### src/rtl/ac3_pkg.sv
// Shared types and width helper for the AC3 accumulator bank.
// Saturating accumulation is selected with the AC3_SAT_EN macro.
package ac3_pkg;

    localparam int NREG = 4;

    typedef enum logic [1:0] {
        IDLE  = 2'd0,
        ACCUM = 2'd1,
        DRAIN = 2'd2
    } state_t;

    function automatic int ac3_w(input int m, input int pa,
                                 input int pw, input int mno);
        return $clog2(m) + pa + pw + $clog2(mno);
    endfunction

    localparam int W_DEF = ac3_w(16, 8, 8, 288);

endpackage

### src/rtl/ac3_sat_add.sv
// W-bit unsigned adder with carry-out; saturates to all-ones when
// AC3_SAT_EN is defined, otherwise wraps modulo 2^W.
module ac3_sat_add #(
    parameter int W = 29
) (
    input  logic [W-1:0] a,
    input  logic [W-1:0] b,
    output logic [W-1:0] sum,
    output logic         carry
);

    logic [W:0] full;

    assign full  = {1'b0, a} + {1'b0, b};
    assign carry = full[W];

`ifdef AC3_SAT_EN
    assign sum = carry ? {W{1'b1}} : full[W-1:0];
`else
    assign sum = full[W-1:0];
`endif

endmodule

### src/rtl/ac3_acc_bank.sv
// Four-entry accumulator bank: accumulates NACC words, then drains.
// AC3_SAT_EN selects saturating instead of wrapping accumulation.
module ac3_acc_bank
    import ac3_pkg::*;
#(
    parameter int M    = 16,
    parameter int Pa   = 8,
    parameter int Pw   = 8,
    parameter int MNO  = 288,
    parameter int NACC = 288,
    localparam int W   = ac3_w(M, Pa, Pw, MNO)
) (
    input  logic         clk,
    input  logic         rst_n,
    input  logic         start,
    input  logic         in_valid,
    output logic         in_ready,
    input  logic [W-1:0] in_data,
    input  logic [1:0]   in_sel,
    output logic         out_valid,
    input  logic         out_ready,
    output logic [W-1:0] out_data,
    output logic [1:0]   out_idx,
    output logic         busy,
    output logic         ovf
);

    localparam int CW = $clog2(MNO + 1);
    localparam logic [CW-1:0] LAST = CW'(NACC - 1);

    state_t         state;
    logic [W-1:0]   acc [NREG];
    logic [CW-1:0]  cnt;
    logic [1:0]     idx;
    logic           ovf_q;
    logic [W-1:0]   add_sum;
    logic           add_carry;
    logic           in_hs;
    logic           out_hs;

    assign in_ready  = (state == ACCUM);
    assign out_valid = (state == DRAIN);
    assign busy      = (state != IDLE);
    assign ovf       = ovf_q;
    assign out_idx   = idx;
    assign out_data  = out_valid ? acc[idx] : '0;

    assign in_hs  = in_valid && in_ready;
    assign out_hs = out_valid && out_ready;

    // One adder serves whichever accumulator in_sel targets.
    ac3_sat_add #(.W(W)) u_add (
        .a     (acc[in_sel]),
        .b     (in_data),
        .sum   (add_sum),
        .carry (add_carry)
    );

    always_ff @(posedge clk or negedge rst_n) begin
        if (!rst_n) begin
            state <= IDLE;
            cnt   <= '0;
            idx   <= '0;
            ovf_q <= 1'b0;
            for (int i = 0; i < NREG; i++) begin
                acc[i] <= '0;
            end
        end else begin
            unique case (state)
                IDLE: begin
                    if (start) begin
                        state <= ACCUM;
                        cnt   <= '0;
                        idx   <= '0;
                        ovf_q <= 1'b0;
                        for (int i = 0; i < NREG; i++) begin
                            acc[i] <= '0;
                        end
                    end
                end
                ACCUM: begin
                    if (in_hs) begin
                        acc[in_sel] <= add_sum;
                        cnt         <= cnt + 1'b1;
                        if (add_carry) begin
                            ovf_q <= 1'b1;
                        end
                        if (cnt == LAST) begin
                            state <= DRAIN;
                        end
                    end
                end
                DRAIN: begin
                    if (out_hs) begin
                        idx <= idx + 2'd1;
                        if (idx == 2'd3) begin
                            state <= IDLE;
                        end
                    end
                end
                default: state <= IDLE;
            endcase
        end
    end

endmodule

### config.mk
export PLATFORM = ihp-sg13g2
export DESIGN_NAME = ac3_acc_bank
export DESIGN_NICKNAME = d
export VERILOG_FILES = /design/src/rtl/ac3_pkg.sv /design/src/rtl/ac3_sat_add.sv /design/src/rtl/ac3_acc_bank.sv
export SDC_FILE = /design/constraint.sdc
export NUM_CORES = 1
export LEC_CHECK = 0
export ABC_AREA = 1
export BUFFER_PORTS_ARGS = -buffer_cell sg13g2_buf_2
export CORE_ASPECT_RATIO = 1.2
export CORE_MARGIN = 24
export CORE_UTILIZATION = 35
export DETAILED_ROUTE_END_ITERATION = 12
export PLACE_DENSITY = 0.62
export SLEW_MARGIN = 40
export SYNTH_ARGS = -nofsm -noshare
export SYNTH_HDL_FRONTEND = slang
export SYNTH_HIERARCHICAL = 1
export SYNTH_SLANG_ARGS = --single-unit
### constraint.sdc
create_clock -name clk -period 4.88 [get_ports clk]
set_clock_uncertainty 0.2 [all_clocks]
set_input_delay 0.244 -clock clk [delete_from_list [all_inputs] [get_ports clk]]
set_output_delay 0.244 -clock clk [all_outputs]
set_load 0.1 [all_outputs]
==> results.py, run 1 <==
metrics = {
    "drt": {
        "drt-metal2-wl_um": 18200,
        "routed_wl_um": 35100,
        "ant_nets": 0,
        "routed-wl-metal3_um": 15400,
        "dr_wl_metal4_um": 1370,
        "vias_per_cell": 6.23,
        "dr.pass1.iters": 5,
        "num_vias": 7957,
        "drc": 0,
        "wl_per_cell_um": 27.5,
        "drt_iter0_markers": 507,
    },
    "yosys": {
        "yosys.area.top_type_share": 0.431,
        "syn_inst": 1108,
        "yosysMostFrequentCell": "nand2_1",
        "ys_ff_latch": 130,
        "yosysWarnings": 4,
        "synth.avg_cell_area_sq_um": 13.3,
        "ys_types": 28,
        "synth_top_area_cell": "dfrbpq_1",
        "synth_top_cells_by_area": "dfrbpq_1 43%, nand2_1 12%, o21ai_1 9.1%",
        "yosysSeqAreaShare": 0.431,
        "synth.top_cells.by_count": "254 x nand2_1, 149 x o21ai_1, 134 x inv_1",
        "synthesis.nets": 1144,
        "synthesis.area_sq_um": 14800,
        "ys.flop_type": "dfrbpq_1",
    },
    "setup_path": {
        "crit_family": "simple AND/OR/NAND/NOR gates",
        "cp-end-kind": "register",
        "start_kind": "input pin",
        "rrSetupSlack_ns": 1.92,
        "worst-path-buf-inv": 5,
        "r2r_end": "acc[86]$_DFFE_PN0P_",
        "worstSetupPathType": "in2reg",
        "r2r-start": "acc[87]$_DFFE_PN0P_",
        "ff2ff_path_depth": 37,
        "critPathMaxFanout": 7,
        "cp.required_ns": 4.91,
        "cp_slowest_cell": "dlygate4sd3_1",
        "arrival_ns": 3.68,
        "crit_top_cell": "nand2_2",
        "slowest_delay_ns": 0.36,
    },
    "power": {
        "power.density_nw_per_um2": 288,
        "p_leak_nw": 1570,
        "peakVddDrop_uv": 7480,
    },
    "sta": {
        "rsz0062_at_grt": "no",
        "fin_crit_ns": 3.65,
        "fanout_violations": 1,
        "fmax_mhz": 274,
        "setup_viol_count_final": 0,
        "maxSlewHeadroom": 0.829,
        "fin_tns_setup_ns": 0,
        "hold_violations": 0,
        "drv_slew": 0,
        "tightest_slew_ns": 0.430,
        "timing.final.crit_share": 0.748,
    },
    "clocking": {
        "cts_hold_buf": 7,
        "clock_latency_ns": 0.37,
        "cts_tree": "done",
        "clock_sink_count": 130,
        "cts.repair.resized": 0,
        "clk_pin_slew_worst_paths_ns": 0.03,
        "postCtsSetupRepairBufs": 0,
        "root_buffer": "buf_8",
        "clock_path_buffers": 3,
        "htreeDepth": 5,
        "cts_buffers": 49,
    },
    "status": {
        "status": "complete, but fails checks",
        "violations": "max-fanout violations",
    },
    "placed_design": {
        "place_inst": 1220,
        "io_buffers": 70,
        "hpwl_um": 27400,
        "place.gp.congestion": 0.500,
    },
    "floorplanning": {
        "io_pins": 71,
        "row_count": 58,
        "die_area_sq_um": 64400,
        "fp.dieH_um": 273,
        "taps": 0,
        "die_width_um": 236,
        "core_area_sq_um": 41000,
        "initial_core_util": 0.360,
    },
    "finish": {
        "fillers": 2614,
        "nets": 1314,
        "drive_gt1_frac": 0.138,
        "area_growth_pct": 16.0,
        "finalNonFillerCells": 1278,
        "antenna_cells": 0,
    },
    "global_route": {
        "grt_max_degree": 17,
        "grt_overflow": 0,
        "antenna_found_initial": 0,
        "grt_pass1_vias": 8018,
        "grt_usage": 0.0729,
        "grt_pass1_wl_um": 54300,
    },
    "worst_hold_path": {
        "hp-start": "in_data[0]",
        "hold_depth": 5,
        "min_to": "acc[29]$_DFFE_PN0P_",
        "hold_class": "in2reg",
    },
    "flow_run": {
        "drv_cap": 0,
    },
}
## cells by family after synthesis
family	after synthesis	share of synthesized area
simple gates	443	0.239
xor+xnor	28	0.0275
flops	130	0.431
buf+inv	205	0.0979
compound gates	302	0.205
## stage by stage
stage	util	instance area (sq um)	setup WS [ns]	hold slack [ns]	power, W
CTS	0.418	17200	1.21	0.0176	0.00495
global placement	0.378	15500	1.33	0.0832	0.00357
finish	0.418	17200	1.23	0.0520	0.00494
floorplan	-	14800	1.90	0.0779	0.00318
detailed placement	0.378	15500	1.24	0.0778	0.00358
global route	0.418	17200	0.853	0.0413	0.00519
## power by group
part           switching (W)  internal (W)
logic                0.00105      0.000476
registers           0.000150       0.00189
clock network       0.000404      0.000971
total                0.00161       0.00334
## how the worst max path moves through the flow
stage,depth (start not counted),slack (ns),startpoint,end
after floorplan,40,1.90,in_sel[1],acc[114]$_DFFE_PN0P_
after global placement,41,1.33,in_sel[0],acc[114]$_DFFE_PN0P_
after detailed placement,42,1.24,in_sel[0],acc[115]$_DFFE_PN0P_
after CTS,43,1.21,in_sel[0],acc[86]$_DFFE_PN0P_
after global routing,42,0.85,in_sel[1],acc[86]$_DFFE_PN0P_
final,42,1.23,in_sel[1],acc[86]$_DFFE_PN0P_
## routing by layer
metal,track usage,share of wire,vias to the layer above
Metal2,0.184,0.52,3670
Metal4,0.00212,0.039,3
Metal5,0,0.0011,-
Metal3,0.113,0.44,210
Metal1,-,-,4074
## final cells by class
| type | count | area, sq um | share of cell area |
|---|---|---|---|
| flip-flops and latches | 130 | 6370 | 0.371 |
| clock inverters | 2 | 10.9 | 0.000635 |
| inverters | 143 | 798 | 0.0465 |
| clock buffers | 49 | 1500 | 0.0877 |
| multi-input cells | 773 | 6970 | 0.406 |
| repair buffers | 181 | 1500 | 0.0877 |
## worst min-delay path, cell delays in order
cell and delay [ns]:
buf_2 0.08, xor2_1 0.06, nor2b_1 0.07, nand2_1 0.07, o21ai_1 0.06
## flip-flops by register name, summed over array words and instances (netlist names)
| name | count |
|---|---|
| ovf | 1 |
| cnt | 9 |
| out_idx | 2 |
| state | 2 |
| acc | 116 |
## placed cells by master (no fill, tap or decap)
| cell | instances |
|---|---|
| a21o_1 | 3 |
| a21oi_1 | 58 |
| a21oi_2 | 2 |
| a221oi_1 | 30 |
| a22oi_1 | 60 |
| and3_1 | 1 |
| buf_1 | 104 |
| buf_16 | 16 |
| buf_2 | 70 |
| buf_8 | 33 |
| dfrbpq_1 | 130 |
| dlygate4sd3_1 | 7 |
| inv_1 | 136 |
| inv_2 | 8 |
| inv_4 | 1 |
| nand2_1 | 254 |
| nand2_2 | 36 |
| nand2b_1 | 1 |
| nand3_1 | 14 |
| nand4_1 | 3 |
| nor2_1 | 68 |
| nor2_2 | 7 |
| nor2b_1 | 37 |
| nor3_1 | 4 |
| o21ai_1 | 149 |
| or2_1 | 14 |
| or2_2 | 4 |
| xnor2_1 | 20 |
| xor2_1 | 8 |
Power figures use the tool's default switching activity.
==> inputs of run 2 (changes only) <==
- clock period: 4.88 -> 3.36 ns (I/O delays scaled with it)
==> run 2 against run 1 <==
The run still ends with max-fanout violations unresolved. Sequential share of layout area shrank 0.39 points. Flip-flop and latch count is the same. Final area grew 1.1%. Sequential power grew 45%. Core utilization grew 0.44 points. Critical path type unchanged. Largest power group unchanged. Highest routed layer is now Metal4.
==> results.py, run 2 (synthesis results as in run 1) <==
metrics = {
    "sta": {
        "tightest_slew_ns": 0.352,
        "fin_crit_ns": 2.94,
        "drv_slew": 0,
        "rsz0062_at_grt": "no",
        "maxSlewHeadroom": 0.860,
        "fmax_mhz": 340,
        "timing.final.crit_share": 0.876,
        "hold_violations": 0,
        "fanout_violations": 1,
        "fin_tns_setup_ns": 0,
        "setup_viol_count_final": 0,
    },
    "clocking": {
        "clock_path_buffers": 3,
        "cts_tree": "done",
        "clock_sink_count": 130,
        "htreeDepth": 5,
        "root_buffer": "buf_8",
        "clk_pin_slew_worst_paths_ns": 0.02,
        "cts_buffers": 49,
        "clock_latency_ns": 0.37,
    },
    "setup_path": {
        "cp-end-kind": "register",
        "start_kind": "input pin",
        "worstSetupPathType": "in2reg",
        "slowest_delay_ns": 0.22,
        "arrival_ns": 2.98,
        "cp_slowest_cell": "dlygate4sd2_1",
        "ff2ff_path_depth": 36,
        "crit_top_cell": "nand2_2",
        "critPathMaxFanout": 6,
        "path_depth": 39,
        "cp.required_ns": 3.39,
        "worst-path-buf-inv": 3,
        "crit_family": "simple AND/OR/NAND/NOR gates",
    },
    "global_route": {
        "grt_pass1_vias": 8084,
        "grt_overflow": 0,
        "grt_max_degree": 17,
        "antenna_found_initial": 0,
        "grt_pass1_wl_um": 53800,
        "grt_usage": 0.0725,
    },
    "placed_design": {
        "hpwl_um": 27500,
        "io_buffers": 70,
        "place.gp.congestion": 0.498,
    },
    "finish": {
        "antenna_cells": 0,
        "top_regs": "acc: 116 flops, cnt: 9 flops",
        "area_growth_pct": 17.3,
        "nets": 1329,
        "drive_gt1_frac": 0.148,
        "final_core_util": 0.422,
        "final_common_cell": "nand2_1",
        "fillers": 2597,
        "top_register": "acc",
        "final_cell_mix": "248 x nand2_1, 149 x o21ai_1, 132 x inv_1",
        "largest_reg_flops": 116,
    },
    "floorplanning": {
        "io_pins": 71,
        "taps": 0,
        "initial_core_util": 0.360,
        "core_area_sq_um": 41000,
        "row_count": 58,
        "die_width_um": 236,
        "die_area_sq_um": 64400,
        "fp.dieH_um": 273,
    },
    "drt": {
        "drt_iter0_markers": 603,
        "ant_nets": 0,
        "wl_per_cell_um": 27.1,
        "vias_per_cell": 6.20,
        "num_vias": 8018,
        "dr.pass1.iters": 5,
        "routed_wl_um": 35000,
        "drc": 0,
    },
    "status": {
        "violations": "max-fanout violations",
        "status": "complete, but fails checks",
    },
    "power": {
        "power.density_nw_per_um2": 416,
        "peakVddDrop_uv": 26000,
        "p_leak_nw": 1570,
    },
    "worst_hold_path": {
        "hold_depth": 7,
        "hold_class": "in2reg",
    },
    "flow_run": {
        "drv_cap": 0,
    },
}
[run 2: worst paths after layout]
kind                                          start                     end  slack, ns
worst max-delay path                      in_sel[0]     acc[85]$_DFFE_PN0P_       0.42
worst min-delay path                    in_data[27]         ovf$_DFFE_PN0P_       0.03
min in group asynchronous                     rst_n     acc[92]$_DFFE_PN0P_       0.20
max in group asynchronous                     rst_n  out_idx[0]$_DFFE_PN0P_       1.81
worst max register to register  acc[87]$_DFFE_PN0P_     acc[85]$_DFFE_PN0P_       0.43
worst min register to register      ovf$_DFFE_PN0P_         ovf$_DFFE_PN0P_       0.08
[run 2: worst reg2reg max path, delay by kind of cell, from the launching register on]
kind	cells	stage delay [ns]
compound gates	3	0.26
xor+xnor	1	0.10
simple gates	31	1.98
buf+inv	1	0.06
flops	1	0.22
[run 2: timing repair]
action / 4_1_cts / 5_1_grt
gates resized for setup: 0 / 19
endpoints found under the setup margin: 0 / 24
setup buffers: 0 / 6
hold buffers: 10 / 0
endpoints found under the hold margin: 21 / 0
[run 2: final cells by class]
cell class / count / area (sq um) / area share
Clock buffer: 49 / 1500 / 0.0868
Clock inverter: 2 / 10.9 / 0.000628
Inverter: 143 / 806 / 0.0465
Multi-Input combinational cell: 773 / 7000 / 0.404
Sequential cell: 130 / 6370 / 0.367
Timing Repair Buffer: 196 / 1650 / 0.0949
[run 2: power breakdown]
group	switching, W	internal [W]
clock network	0.000576	0.00141
registers	0.000217	0.00274
logic	0.00154	0.000718
[run 2: layer usage]
metal   vias up  global-route usage  wire (um)
Metal5        -                   0          0
Metal1     4105                   -          -
Metal4        0             0.00260       1770
Metal3      252               0.114      15300
Metal2     3661               0.181      17900
[run 2: metrics by stage]
| step | power (W) | setup WS (ns) | hold WS (ns) | std cells | area (sq um) |
|---|---|---|---|---|---|
| after floorplan | 0.00462 | 0.453 | 0.0650 | 1108 | 14800 |
| after global placement | 0.00518 | 0.106 | 0.0779 | 1228 | 15600 |
| after detailed placement | 0.00519 | 0.0677 | 0.0761 | 1228 | 15600 |
| after CTS | 0.00720 | 0.0667 | 0.00368 | 1289 | 17300 |
| after global routing | 0.00758 | 0.131 | 0.0533 | 1293 | 17300 |
| final | 0.00721 | 0.416 | 0.0267 | 1293 | 17300 |
==> inputs of run 3 (changes only) <==
- BUFFER_PORTS_ARGS: -buffer_cell sg13g2_buf_2 -> unset
- DONT_BUFFER_PORTS: unset -> 1
- PLACE_DENSITY: 0.62 -> 0.6
==> run 3 against run 2 <==
The run still ends with max-fanout violations unresolved. Clock power hardly changed. Sequential share of layout area is 0.70 points higher. Worst setup slack worse by 0.18 ns. Register-to-register slack worse by 0.13 ns. Critical path type unchanged. Largest cell class unchanged. Highest routed layer is now Metal5.
==> results.py, run 3 (synthesis results as in run 1) <==
metrics = {
    "floorplanning": {
        "row_count": 58,
        "core_area_sq_um": 41000,
        "die_area_sq_um": 64400,
        "die_width_um": 236,
        "taps": 0,
        "fp.dieH_um": 273,
        "initial_core_util": 0.360,
        "io_pins": 71,
    },
    "setup_path": {
        "worstSetupPathType": "in2reg",
        "critPathMaxFanout": 5,
        "worst-path-buf-inv": 3,
        "crit_top_cell": "nand2_2",
        "rrSetupSlack_ns": 0.30,
        "cp.required_ns": 3.40,
        "cp-end-kind": "register",
        "crit_family": "simple AND/OR/NAND/NOR gates",
        "slowest_delay_ns": 0.37,
        "cp_slowest_cell": "dlygate4sd3_1",
        "start_kind": "input pin",
        "arrival_ns": 3.16,
    },
    "drt": {
        "routed_wl_um": 35700,
        "wl_per_cell_um": 28.7,
        "vias_per_cell": 6.36,
        "dr.pass1.iters": 5,
        "ant_nets": 0,
        "drc": 0,
        "num_vias": 7903,
        "drt_iter0_markers": 464,
    },
    "sta": {
        "timing.final.crit_share": 0.929,
        "setup_viol_count_final": 0,
        "hold_violations": 0,
        "tightest_slew_ns": 0.578,
        "fin_crit_ns": 3.12,
        "drv_slew": 0,
        "maxSlewHeadroom": 0.769,
        "hold_slack_ns": 0.0262,
        "fanout_violations": 4,
        "fin_tns_setup_ns": 0,
        "fmax_mhz": 321,
        "setup_slack_ns": 0.240,
    },
    "clocking": {
        "clock_latency_ns": 0.37,
        "cts_buffers": 49,
        "clock_path_buffers": 3,
        "htreeDepth": 5,
        "cts_tree": "done",
        "root_buffer": "buf_8",
        "clk_pin_slew_worst_paths_ns": 0.02,
        "clock_sink_count": 130,
    },
    "finish": {
        "area_growth_pct": 15.1,
        "largest_reg_flops": 116,
        "top_regs": "acc: 116 flops, cnt: 9 flops",
        "drive_gt1_frac": 0.103,
        "antenna_cells": 0,
        "final_common_cell": "nand2_1",
        "nets": 1278,
        "final_core_util": 0.415,
        "final_cell_mix": "242 x nand2_1, 149 x o21ai_1, 134 x inv_1",
        "top_register": "acc",
    },
    "power": {
        "p_clk_frac": 0.277,
        "p_leak_nw": 1580,
        "peakVddDrop_uv": 11900,
        "power.total_w": 0.00721,
        "p_int_w": 0.00485,
        "p_comb_frac": 0.310,
        "power.density_nw_per_um2": 424,
        "p_seq_frac": 0.413,
        "power_switching_w": 0.00236,
        "switching_share": 0.327,
    },
    "global_route": {
        "grt_max_degree": 131,
        "grt_overflow": 0,
        "grt_usage": 0.0732,
        "antenna_found_initial": 0,
        "grt_pass1_vias": 7847,
        "grt_pass1_wl_um": 54000,
    },
    "worst_hold_path": {
        "hold_class": "in2reg",
    },
    "placed_design": {
        "hpwl_um": 26200,
        "pre_cts_ws_ns": 0.132,
        "io_buffers": 0,
        "place.gp.congestion": 0.494,
    },
    "status": {
        "violations": "max-fanout violations",
        "status": "complete, but fails checks",
    },
    "flow_run": {
        "drv_cap": 0,
    },
}
==> run 3: cell count changes in the layout (fill, tap and decap cells not counted), moves of 3 or more <==
cell	before	now
nand2_1	248	242
inv_2	12	9
nand2_2	42	48
buf_1	114	120
dlygate4sd3_1	8	18
buf_2	71	4
==> run 3: final timing paths <==
check                                          from                    to  cells after the start
max in group asynchronous                     rst_n  acc[110]$_DFFE_PN0P_                      3
worst min register to register   cnt[4]$_DFFE_PN0P_    cnt[4]$_DFFE_PN0P_                      2
worst min-delay path                     in_data[3]   acc[33]$_DFFE_PN0P_                      6
min in group asynchronous                     rst_n   acc[30]$_DFFE_PN0P_                      2
worst max register to register  acc[87]$_DFFE_PN0P_       ovf$_DFFE_PN0P_                     35
worst max-delay path                      in_sel[0]       ovf$_DFFE_PN0P_                     38
==> run 3: timing repair <==
action                                  4_1_cts  5_1_grt
resized for setup                             0       19
hold buffers                                 17        4
hold endpoints to repair                    167       12
setup buffers                                 0        8
endpoints found under the setup margin        0       12
==> run 3: worst register-to-register path, delay by kind of cell (launching register included) <==
family | cells | stage delay [ns]
flip-flops | 1 | 0.21
AO/OA/AOI/OAI | 3 | 0.30
AND/OR/NAND/NOR | 31 | 1.89
buffers and inverters | 1 | 0.36
==> run 3: layer usage <==
| metal | track usage | vias to the layer above | wire length (um) |
|---|---|---|---|
| Metal1 | - | 3999 | - |
| Metal2 | 0.183 | 3678 | 18500 |
| Metal3 | 0.115 | 220 | 15600 |
| Metal4 | 0.00178 | 6 | 1580 |
| Metal5 | 0 | - | 43 |
==> run 3: cell type report <==
class                      count  area (sq um)
multi-input combinational    773          7020
fill                        2601         24000
timing repair buffer         145          1310
sequential                   130          6370
inverter                     143           806
clock buffer                  49          1500
clock inverter                 2          10.9
==> run 3: power groups by stage <==
stage                     Combinational [W]  Clock [W]  Sequential [W]
final                               0.00223    0.00200         0.00297
after floorplan                     0.00167          0         0.00295
after global routing                0.00247    0.00209         0.00301
after global placement              0.00213          0         0.00299
after detailed placement            0.00214          0         0.00298
after CTS                           0.00219    0.00200         0.00297
==> run 3: metrics by stage <==
stage / std cells / area [sq um]
6_report: 1242 / 17000
3_5_place_dp: 1162 / 15000
4_1_cts: 1230 / 16800
2_1_floorplan: 1108 / 14800
5_1_grt: 1242 / 17000
3_3_place_gp: 1162 / 15000
